$ cat src/rtl/seg_scan_ctrl.sv
// Time-multiplexed scan controller for a common-anode 7-segment display.
// Shadow contents swap only at frame boundaries; all outputs are registered.
module seg_scan_ctrl #(
  parameter int NUM_DIG   = 8,
  parameter int DIV       = 50000,
  parameter int BLANK_CYC = 16
) (
  input  logic               clk,
  input  logic               rst,
  input  logic               upd_valid,
  input  logic [31:0]        upd_data,
  input  logic [7:0]         upd_mask,
  output logic               upd_ready,
  output logic [3:0]         nibble,
  output logic [NUM_DIG-1:0] dig_sel,
  output logic               frame_done
);

  localparam int IDX_W   = (NUM_DIG > 1) ? $clog2(NUM_DIG) : 1;
  localparam int CNT_MAX = (DIV > BLANK_CYC) ? DIV : BLANK_CYC;
  localparam int CNT_W   = (CNT_MAX > 1) ? $clog2(CNT_MAX) : 1;

  localparam logic [IDX_W-1:0] LAST_IDX  = IDX_W'(NUM_DIG - 1);
  localparam logic [CNT_W-1:0] DRIVE_END = CNT_W'(DIV - 1);
  localparam logic [CNT_W-1:0] BLANK_END = CNT_W'(BLANK_CYC - 1);

  typedef enum logic {BLANK, DRIVE} state_t;
  typedef logic [NUM_DIG-1:0][3:0] digits_t;

  state_t             state, state_n;
  logic [IDX_W-1:0]   idx, idx_n;
  logic [CNT_W-1:0]   cnt, cnt_n;
  digits_t            shadow_data, shadow_data_n;
  digits_t            pend_data, pend_data_n;
  logic [NUM_DIG-1:0] shadow_mask, shadow_mask_n;
  logic [NUM_DIG-1:0] pend_mask, pend_mask_n;
  logic               pend, pend_n;
  logic               boundary;
  logic               xfer;
  logic [NUM_DIG-1:0] one_hot;
  logic [NUM_DIG-1:0] dig_sel_n;
  logic [3:0]         nibble_n;

  assign xfer = upd_valid & upd_ready;

  always_comb begin
    // NOTE: every signal gets a default before the case so no path infers a latch.
    state_n       = state;
    idx_n         = idx;
    cnt_n         = cnt + CNT_W'(1);
    boundary      = 1'b0;
    shadow_data_n = shadow_data;
    shadow_mask_n = shadow_mask;
    pend_data_n   = pend_data;
    pend_mask_n   = pend_mask;
    pend_n        = pend;

    case (state)
      BLANK: begin
        if (cnt == BLANK_END) begin
          cnt_n   = '0;
          state_n = DRIVE;
        end
      end
      DRIVE: begin
        if (cnt == DRIVE_END) begin
          cnt_n    = '0;
          state_n  = BLANK;
          boundary = (idx == LAST_IDX);
          idx_n    = boundary ? '0 : idx + IDX_W'(1);
        end
      end
      default: state_n = BLANK;
    endcase

    // Only an update captured before the boundary cycle is applied there.
    if (boundary && pend) begin
      shadow_data_n = pend_data;
      shadow_mask_n = pend_mask;
      pend_n        = 1'b0;
    end
    if (xfer) begin
      pend_data_n = upd_data[4*NUM_DIG-1:0];
      pend_mask_n = upd_mask[NUM_DIG-1:0];
      pend_n      = 1'b1;
    end

    // Outputs are derived from next-state values so the registers line up with state.
    one_hot   = NUM_DIG'(1) << idx_n;
    nibble_n  = shadow_data_n[idx_n];
    dig_sel_n = (state_n == DRIVE && shadow_mask_n[idx_n]) ? ~one_hot : '1;
  end

  always_ff @(posedge clk or negedge rst) begin
    if (!rst) begin
      state       <= BLANK;
      idx         <= '0;
      cnt         <= '0;
      // NOTE: shadow and pending storage is reset too, so a reset display shows a blank, known frame.
      shadow_data <= '0;
      shadow_mask <= '0;
      pend_data   <= '0;
      pend_mask   <= '0;
      pend        <= 1'b0;
      nibble      <= '0;
      dig_sel     <= '1;
      upd_ready   <= 1'b1;
      frame_done  <= 1'b0;
    end else begin
      // NOTE: state registers use non-blocking assignments so all of them update together.
      state       <= state_n;
      idx         <= idx_n;
      cnt         <= cnt_n;
      shadow_data <= shadow_data_n;
      shadow_mask <= shadow_mask_n;
      pend_data   <= pend_data_n;
      pend_mask   <= pend_mask_n;
      pend        <= pend_n;
      nibble      <= nibble_n;
      dig_sel     <= dig_sel_n;
      upd_ready   <= ~pend_n;
      frame_done  <= boundary;
    end
  end

endmodule

$ cat config.mk
export PLATFORM = asap7
export DESIGN_NAME = seg_scan_ctrl
export DESIGN_NICKNAME = d
export VERILOG_FILES = /design/src/rtl/seg_scan_ctrl.sv
export SDC_FILE = /design/constraint.sdc
export NUM_CORES = 1
export LEC_CHECK = 0
export ABC_AREA = 1
export BUFFER_PORTS_ARGS = -buffer_cell BUFx2_ASAP7_75t_R
export CAP_MARGIN = 20
export CELL_PAD_IN_SITES_DETAIL_PLACEMENT = 1
export CELL_PAD_IN_SITES_GLOBAL_PLACEMENT = 2
export CORE_ASPECT_RATIO = 0.9
export CORE_UTILIZATION = 35
export CORNER = BC
export CTS_BUF_LIST = BUFx16f_ASAP7_75t_R
export DETAILED_ROUTE_END_ITERATION = 7
export GPL_ROUTABILITY_DRIVEN = 0
export HOLD_SLACK_MARGIN = 12.0
export PLACE_DENSITY_LB_ADDON = 0.05
export SLEW_MARGIN = 20
export SYNTH_ARGS = -nofsm -noshare
export SYNTH_HDL_FRONTEND = slang
export SYNTH_SLANG_ARGS = --single-unit
$ cat constraint.sdc
# times in ps, capacitances in fF
create_clock -name clk -period 300 [get_ports clk]
set_clock_uncertainty 5 [all_clocks]
set_input_delay 15 -clock clk [delete_from_list [all_inputs] [get_ports clk]]
set_output_delay 15 -clock clk [all_outputs]
set_load 1 [all_outputs]
==> results.txt, run 1 <==
Num CTS Buffers = 17
Post-synth top area share = 0.510
Asr flop ratio synth = 1.00
Initial DRC count = 103
Most numerous cell in the Yosys netlist = DFFASRHQNx1
Die Area = 311 sq um
Comb pwr share = 0.133
Reg power frac = 0.321
Critical Path RT = 323 ps
Post-route DRC = 0
Synth warn = 1
WS Path Type = register to register
Worst EP arrival = 311 ps
Register area share after synthesis = 0.510
Starting Density = 0.357
Die Y = 16.8 microns
Crit start category = register
Status = complete, no violations
Largest net degree at the start of global routing = 41
Rows = 54
Sw power = 0.446 mW
Unique cell type count in the Yosys netlist = 33
Final worst path period need = 288 ps
Post-route cell area = 114 sq um
Die X-Extent = 18.5 microns
Number of global-route vias before repair = 6,023
Clock Pin Slew Worst Setup and Hold Paths = 9 ps
F_max = 3480 MHz
# placed instances = 854
Inserted Diodes = 0
Mean post-synth cell area = 0.146 sq um
Clk pwr share = 0.546
Remaining antenna violation count after routing = 0
Slew @ Worst Pin = 147 ps
WL per Instance = 1.84 microns
Root Driver = BUFx16f
Synth area leaders = DFFASRHQNx1 51%, NAND2x1 10%, NOR2x1 6.2%, AO21x1 5.0%, INVx1 4.2%
Gr usage total = 0.0769
Post-DR vias/cell = 5.92
PortBufs = 56
First-pass GRT wire length = 3050 microns
DP Wirelength = 1270 microns
Area Growth Syn to Fin = 32.9%
# clock sinks = 115
Endpoints failing setup = 0
I/O Pins = 57
Placed instance area = 96.7 sq um
Tcrit/Tclk final = 0.959
Pint = 1.11 mW
M4 WL = 119 microns
Synth area leader = DFFASRHQNx1
Total Neg Setup Slack = 0 ps
Synthesized instance count = 587
Rel. slew slack = 0.539
Clock buffer depth = 2
Routed length on M3 = 878 microns
CP Capture Type = register
Core footprint = 239 sq um
WL M2 = 853 microns
Max VDD drop = 0.00734 V
Hold Vio Cnt, Final = 0
Fin util = 0.475
H-tree levels = 4
LEAKAGE = 58.4 nW
Drt total wl = 1880 microns
Switching portion of total power = 0.286
Cell area power density = 13,700 nW/um^2
Fin cells = 1,025
Layout Nets = 947
Total grt overflow = 0
DR pass1 iterations = 3
CP Max Fanout = 11
Via count = 6,065
Commonest cells post-synth = 115 x DFFASRHQNx1, 101 x NAND2x1, 83 x INVx1, 61 x NOR2x1, 49 x AO21x1
Max-slew violation count = 0
Maxcap violations = 0
#FFs+latches synth = 115
CTS tree = built
Unrepaired setup endpoints after global routing = false
Share of cells above drive strength 1 = 0.318
Synthesized area = 85.5 sq um
Ys flop type = DFFASRHQNx1
Clock latency on the worst-skew pair = 47 ps
Worst Hold Class = input port to register
-- cells in the final DEF, fill, tap and decap left out --
master / count
AOI211x1: 1
OAI21x1: 15
OR5x1: 1
BUFx16f: 17
NOR3x1: 7
BUFx6f: 4
AND5x1: 1
XOR2x2: 7
AOI21x1: 22
XNOR2x2: 1
AO21x1: 49
OA21x2: 19
OR2x2: 1
BUFx3: 20
INVx5: 3
INVx2: 10
DFFASRHQNx1: 115
NAND2x2: 4
NOR2x1: 61
OR4x1: 2
AND3x1: 40
BUFx4f: 1
AND2x4: 1
AND4x1: 2
BUFx2: 184
INVx4: 3
AND2x2: 5
NOR2x2: 4
INVx3: 6
NAND2x1: 101
NAND3x1: 9
NAND3x2: 1
TIEHIx1: 115
INVx1: 84
NOR3x2: 1
-- kinds of logic (layout without fill, tap and decap cells) --
group | after synthesis | after routing | share of synthesized area
and+or+nand+nor | 241 | 241 | 0.272
buffers and inverters | 116 | 332 | 0.0771
DFF | 115 | 115 | 0.510
AOI/OAI and AO/OA | 106 | 106 | 0.125
xor gates and xnor gates | 8 | 8 | 0.0150
other | 1 | 115 | 0.000511
-- cell type report --
type / count / area [sq um]
Fill cell: 1604 / 126
Clock inverter: 15 / 1.14
Inverter: 91 / 4.13
Timing Repair Buffer: 209 / 15.9
Tie cell: 115 / 5.03
Multi-Input combinational cell: 355 / 35.3
Tap cell: 108 / 3.15
Sequential cell: 115 / 43.6
Clock buffer: 17 / 5.45
-- registers in the layout (all words and copies together) (netlist names), 3 cells and up --
signal	flops
cnt	16
dig_sel	8
idx	3
nibble	4
pend_data	32
pend_mask	8
shadow_data	32
shadow_mask	8
-- per-layer routing --
| metal | up-vias | GRT usage | part of all wire |
|---|---|---|---|
| M1 | 2351 | - | - |
| M2 | 3469 | 0.192 | 0.45 |
| M3 | 204 | 0.145 | 0.47 |
| M4 | 41 | 0.0260 | 0.063 |
| M5 | 0 | 0.0156 | 0.016 |
| M6 | 0 | 0 | 0 |
| M7 | - | 0 | 0 |
-- stage by stage --
step | setup WS (ps) | hold slack (ps) | power [mW]
floorplan | 36.9 | -15.8 | 0.633
global placement | 3.43 | 24.8 | 0.676
detailed placement | 3.09 | 24.9 | 0.677
CTS | 2.59 | 12.3 | 1.57
global route | 0.349 | 15.3 | 1.61
finish | 12.3 | 16.9 | 1.56
-- final timing paths --
check	startpoint	to	slack, ps	cells after the start
worst max-delay path	cnt[8]$_DFF_PN0_	dig_sel[5]$_DFF_PN1_	12	11
max in group asynchronous	rst	shadow_data[16]$_DFF_PN0_	208	5
worst min-delay path	upd_valid	pend$_DFF_PN0_	17	4
worst min register to register	cnt[0]$_DFF_PN0_	cnt[0]$_DFF_PN0_	32	0
worst max register to register	cnt[8]$_DFF_PN0_	dig_sel[5]$_DFF_PN1_	12	11
min in group asynchronous	rst	shadow_data[2]$_DFF_PN0_	20	5
-- power groups by stage --
stage,Sequential (mW),Clock (mW),Combinational [mW]
4_1_cts,0.501,0.864,0.207
3_5_place_dp,0.508,0,0.169
2_1_floorplan,0.505,0,0.128
5_1_grt,0.503,0.884,0.220
3_3_place_gp,0.508,0,0.168
6_report,0.501,0.851,0.207
-- critical path: stages, from the launching register on --
cell         delay (ps)
DFFASRHQNx1          53
BUFx3                21
NOR2x1               10
NAND2x1              13
NOR3x1               20
NAND3x1              21
NOR2x1               18
OR2x2                21
AND2x4               23
INVx2                20
AOI211x1             24
NAND2x1              16
-- what timing repair did --
item,in CTS,in global routing
hold buffers,129,0
resized for setup,0,2
setup buffers,0,10
setup endpoints to repair,0,8
hold endpoints to repair,91,0
No activity file was read; power rests on OpenSTA's default activity.
==> run 2, diff against run 1 <==
==> constraint.sdc (replaced) <==
# times in ps, capacitances in fF
create_clock -name clk -period 291 [get_ports clk]
set_clock_uncertainty 5 [all_clocks]
set_input_delay 14.55 -clock clk [delete_from_list [all_inputs] [get_ports clk]]
set_output_delay 14.55 -clock clk [all_outputs]
set_load 1 [all_outputs]
==> run 2 against run 1 <==
- via count increased by 0.87%
- die area unchanged
- clock power increased by 2.8%
- combinational power increased by 3%
- first-iteration DRC count increased by 27%
- setup slack got worse by 2.0 ps
- final cell count increased by 0.49%
- flip-flop and latch count unchanged
- sequential power increased by 3%
- non-clock buffer count increased by 6
- total power increased by 2.9%
- hold slack got worse by 3.7 ps
- critical endpoint unchanged
- largest power group unchanged
==> results.txt, run 2 (synthesis results as in run 1) <==
First-pass GRT wire length = 3070 microns
DR pass1 iterations = 3
WS Path Type = register to register
Hold path cells = 5
Worst R2R Path Depth = 11
Slew @ Worst Pin = 158 ps
PortBufs = 56
Core footprint = 239 sq um
Crit start category = register
Biggest registers after layout = pend_data x32, shadow_data x32, cnt x16
DP Wirelength = 1280 microns
Worst Hold Class = input port to register
Max-slew violation count = 0
Post-route DRC = 0
Hold Vio Cnt, Final = 0
Layout Nets = 953
Worst EP arrival = 304 ps
Max VDD drop = 0.00816 V
Die X-Extent = 18.5 microns
Pre-CTS WS = -1.70 ps
F_max = 3560 MHz
Endpoints failing setup = 0
Final setup margin = 10.3 ps
Commonest non-fill, non-tap cells in the layout = 184 x BUFx2, 115 x DFFASRHQNx1, 115 x TIEHIx1, 101 x NAND2x1, 82 x INVx1
Largest net degree at the start of global routing = 43
Remaining antenna violation count after routing = 0
Maxcap violations = 0
Tcrit/Tclk final = 0.965
Die Y = 16.8 microns
CP Max Fanout = 11
Num CTS Buffers = 17
Status = complete, no violations
Share of cells above drive strength 1 = 0.324
Layout fillers = 1,614
LEAKAGE = 59.3 nW
Critical Path RT = 314 ps
Rel. slew slack = 0.506
Final worst path period need = 281 ps
Number of global-route vias before repair = 6,059
Cell area power density = 14,100 nW/um^2
Area Growth Syn to Fin = 33.5%
Most common cell after layout, fill and taps aside = BUFx2
Total grt overflow = 0
H-tree levels = 4
# clock sinks = 115
Starting Density = 0.357
Inserted Diodes = 0
Clock latency on the worst-skew pair = 47 ps
CP Capture Type = register
Post-DR vias/cell = 5.94
WL per Instance = 1.85 microns
Initial DRC count = 131
# placed instances = 859
Die Area = 311 sq um
Drt total wl = 1910 microns
Clock buffer depth = 2
Fin cells = 1,030
Gr usage total = 0.0778
I/O Pins = 57
CTS tree = built
Rows = 54
Root Driver = BUFx16f
Clock Pin Slew Worst Setup and Hold Paths = 9 ps
Via count = 6,118
run 2: power breakdown:
group | switching, mW | internal, mW
sequential | 0.0224 | 0.494
clock | 0.319 | 0.556
combinational | 0.117 | 0.0968
run 2: path summary, 6_finish.rpt:
path / startpoint / end / slack, ps
setup / recovery: cnt[8]$_DFF_PN0_ / dig_sel[5]$_DFF_PN1_ / 10
hold / removal: upd_data[22] / pend_data[22]$_DFFE_PN0P_ / 13
setup reg to reg: cnt[8]$_DFF_PN0_ / dig_sel[5]$_DFF_PN1_ / 10
hold reg to reg: shadow_data[28]$_DFF_PN0_ / shadow_data[28]$_DFF_PN0_ / 33
max in group asynchronous: rst / upd_ready$_DFF_PN1_ / 174
min in group asynchronous: rst / pend_data[24]$_DFFE_PN0P_ / 21
run 2: critical path: stages, from the launching register on:
cell and delay (ps):
DFFASRHQNx1 49, BUFx3 22, NOR2x1 11, NAND2x1 12, NOR3x1 18, NAND3x1 23, NOR2x1 16, OR2x2 21
AND2x4 24, INVx4 15, AOI211x1 21, NAND2x1 21
run 2: routing by layer:
layer  GRT usage  vias up  routed length, microns
M1             -     2362                       -
M2         0.200     3491                     897
M3         0.143      226                     862
M4        0.0252       37                     117
M5        0.0151        2                      32
M6             0        0                       0
M7             0        -                       0
run 2: stage by stage:
step,util,power (mW),hold WS (ps),TNS (ps),area (sq um)
final,0.477,1.60,13.2,0,114
after global routing,0.477,1.65,13.1,-0.556,114
after CTS,0.474,1.62,12.3,0,113
after detailed placement,0.406,0.698,24.8,-2.95,97.1
after global placement,0.406,0.697,24.4,0,97.1
after floorplan,-,0.653,-16.2,0,90.5
run 2: area by class of cell:
| class | count | area [sq um] | share of cell area |
|---|---|---|---|
| Clock buffer | 17 | 5.45 | 0.0478 |
| Clock inverter | 14 | 1.09 | 0.00958 |
| Inverter | 91 | 4.16 | 0.0364 |
| Multi-Input combinational cell | 355 | 35.3 | 0.309 |
| Sequential cell | 115 | 43.6 | 0.382 |
| Tap cell | 108 | 3.15 | 0.0276 |
| Tie cell | 115 | 5.03 | 0.0441 |
| Timing Repair Buffer | 215 | 16.4 | 0.144 |
run 2: what timing repair did:
action	CTS	global route
hold buffers	129	0
setup buffers	3	8
pin swaps	1	5
endpoints found under the hold margin	91	0
resized for setup	1	4
setup endpoints to repair	6	8
==> run 3, diff against run 2 <==
--- a/config.mk
+++ b/config.mk
@@ -14,8 +14,10 @@
 export CORE_UTILIZATION = 35
 export CORNER = BC
 export CTS_BUF_LIST = BUFx16f_ASAP7_75t_R
+export CTS_CLUSTER_DIAMETER = 15
 export DETAILED_ROUTE_END_ITERATION = 7
 export GPL_ROUTABILITY_DRIVEN = 0
+export GPL_TIMING_DRIVEN = 0
 export HOLD_SLACK_MARGIN = 12.0
 export PLACE_DENSITY_LB_ADDON = 0.05
 export SLEW_MARGIN = 20
==> run 3 against run 2 <==
- via count is 1.7% lower
- cell area grew 0.52%
- clock power is 2% lower
- routed wire length grew 0.58%
- combinational power barely moved
- critical endpoint is now cnt[15]$_DFF_PN0_
- largest cell class unchanged
==> results.txt, run 3 (synthesis results as in run 1) <==
M4 WL = 85 microns
Maxcap violations = 0
Pint = 1.15 mW
Fin cells = 1,031
Post-route cell area = 115 sq um
WL M2 = 870 microns
Die Area = 311 sq um
Slew @ Worst Pin = 152 ps
Clock Pin Slew Worst Setup and Hold Paths = 9 ps
Cell area power density = 13,800 nW/um^2
Reg power frac = 0.324
Switching portion of total power = 0.278
# clock sinks = 115
Post-route DRC = 0
Layout Nets = 955
Rows = 54
Unrepaired setup endpoints after global routing = true
Tcrit/Tclk final = 0.962
Largest net degree at the start of global routing = 45
I/O Pins = 57
Reg2reg setup slack = 11 ps
# placed instances = 867
PortBufs = 56
DP Wirelength = 1330 microns
First-pass GRT wire length = 3100 microns
Clk pwr share = 0.539
CP Max Fanout = 3
CP Capture Type = register
Most common cell after layout, fill and taps aside = BUFx2
Pwr Total = 1.59 mW
Gr usage total = 0.0788
Root Driver = BUFx16f
Drt total wl = 1920 microns
WL per Instance = 1.86 microns
Endpoints failing setup = 0
Fin util = 0.479
Die Y = 16.8 microns
Die X-Extent = 18.5 microns
Routed length on M3 = 929 microns
LEAKAGE = 59.9 nW
Pre-CTS WS = -10.0 ps
Biggest registers after layout = pend_data x32, shadow_data x32, cnt x16
Number of global-route vias before repair = 6,051
Min Hold Slack = 13.2 ps
WS Path Type = register to register
Max-slew violation count = 0
Num CTS Buffers = 17
DR pass1 iterations = 4
Starting Density = 0.357
Total Neg Setup Slack = 0 ps
Inserted Diodes = 0
Rel. slew slack = 0.525
Final setup margin = 11.2 ps
Critical Path RT = 315 ps
Final worst path period need = 280 ps
Crit start category = register
Share of cells above drive strength 1 = 0.327
F_max = 3570 MHz
CTS tree = built
Worst Hold Class = input port to register
Remaining antenna violation count after routing = 0
Placed instance area = 98.4 sq um
H-tree levels = 4
Area Growth Syn to Fin = 34.2%
Initial DRC count = 117
Total grt overflow = 0
Clock buffer depth = 2
Clock latency on the worst-skew pair = 49 ps
Hold Vio Cnt, Final = 0
Post-DR vias/cell = 5.83
Status = complete, no violations
Core footprint = 239 sq um
Sw power = 0.442 mW
Comb pwr share = 0.137
Max VDD drop = 0.00843 V
Worst EP arrival = 304 ps
Commonest non-fill, non-tap cells in the layout = 198 x BUFx2, 115 x DFFASRHQNx1, 115 x TIEHIx1, 100 x NAND2x1, 81 x INVx1
Via count = 6,012
-- run 3: cell count changes in the layout (fill, tap and decap cells not counted), moves of 2 or more --
| cell | change |
|---|---|
| BUFx4f | +2 |
| BUFx16f | +2 |
| INVx5 | -4 |
| INVx2 | +3 |
| BUFx6f | +3 |
| BUFx3 | -19 |
| BUFx2 | +14 |
-- run 3: final timing paths --
kind,cells past startpoint,end,from
max reg2reg,12,cnt[15]$_DFF_PN0_,cnt[0]$_DFF_PN0_
min,5,pend_data[22]$_DFFE_PN0P_,upd_data[22]
min in group asynchronous,6,idx[0]$_DFF_PN0_,rst
max,12,cnt[15]$_DFF_PN0_,cnt[0]$_DFF_PN0_
min reg2reg,0,cnt[0]$_DFF_PN0_,cnt[0]$_DFF_PN0_
max in group asynchronous,5,upd_ready$_DFF_PN1_,rst
-- run 3: area by class of cell --
type                            count  area, sq um
Sequential cell                   115         43.6
Timing Repair Buffer              192         14.6
Multi-Input combinational cell    355         35.4
Tap cell                          108         3.15
Buffer                             25         2.48
Fill cell                        1625          125
Clock inverter                     13        0.904
Tie cell                          115         5.03
Inverter                           91         4.16
Clock buffer                       17         5.45
-- run 3: what timing repair did --
item	4_1_cts	5_1_grt
endpoints found under the setup margin	4	12
gates resized for setup	3	1
pin swaps	0	3
endpoints found under the hold margin	82	1
setup buffers	0	5
hold buffers	128	1
-- run 3: worst max-delay path, stage by stage, from the launching register on --
cell         delay [ps]
DFFASRHQNx1          51
NOR2x2               16
NAND2x2              16
BUFx3                18
NOR2x1               14
NAND2x1              19
OR4x1                22
NOR2x1               15
AND2x2               23
NAND2x1              14
NOR2x1               17
AND2x2               20
NOR2x1                7
-- run 3: per-layer routing --
metal | vias to the layer above | global-route usage | part of all wire
M1 | 2365 | - | -
M2 | 3417 | 0.194 | 0.45
M3 | 189 | 0.154 | 0.48
M4 | 41 | 0.0195 | 0.044
M5 | 0 | 0.0177 | 0.019
M6 | 0 | 0 | 0
M7 | - | 0 | 0
-- run 3: power by group through the flow --
stage	Sequential, mW	Clock, mW	Combinational, mW
after floorplan	0.520	0	0.132
after CTS	0.516	0.863	0.216
final	0.515	0.856	0.217
after global placement	0.523	0	0.172
after global routing	0.518	0.888	0.231
after detailed placement	0.523	0	0.177
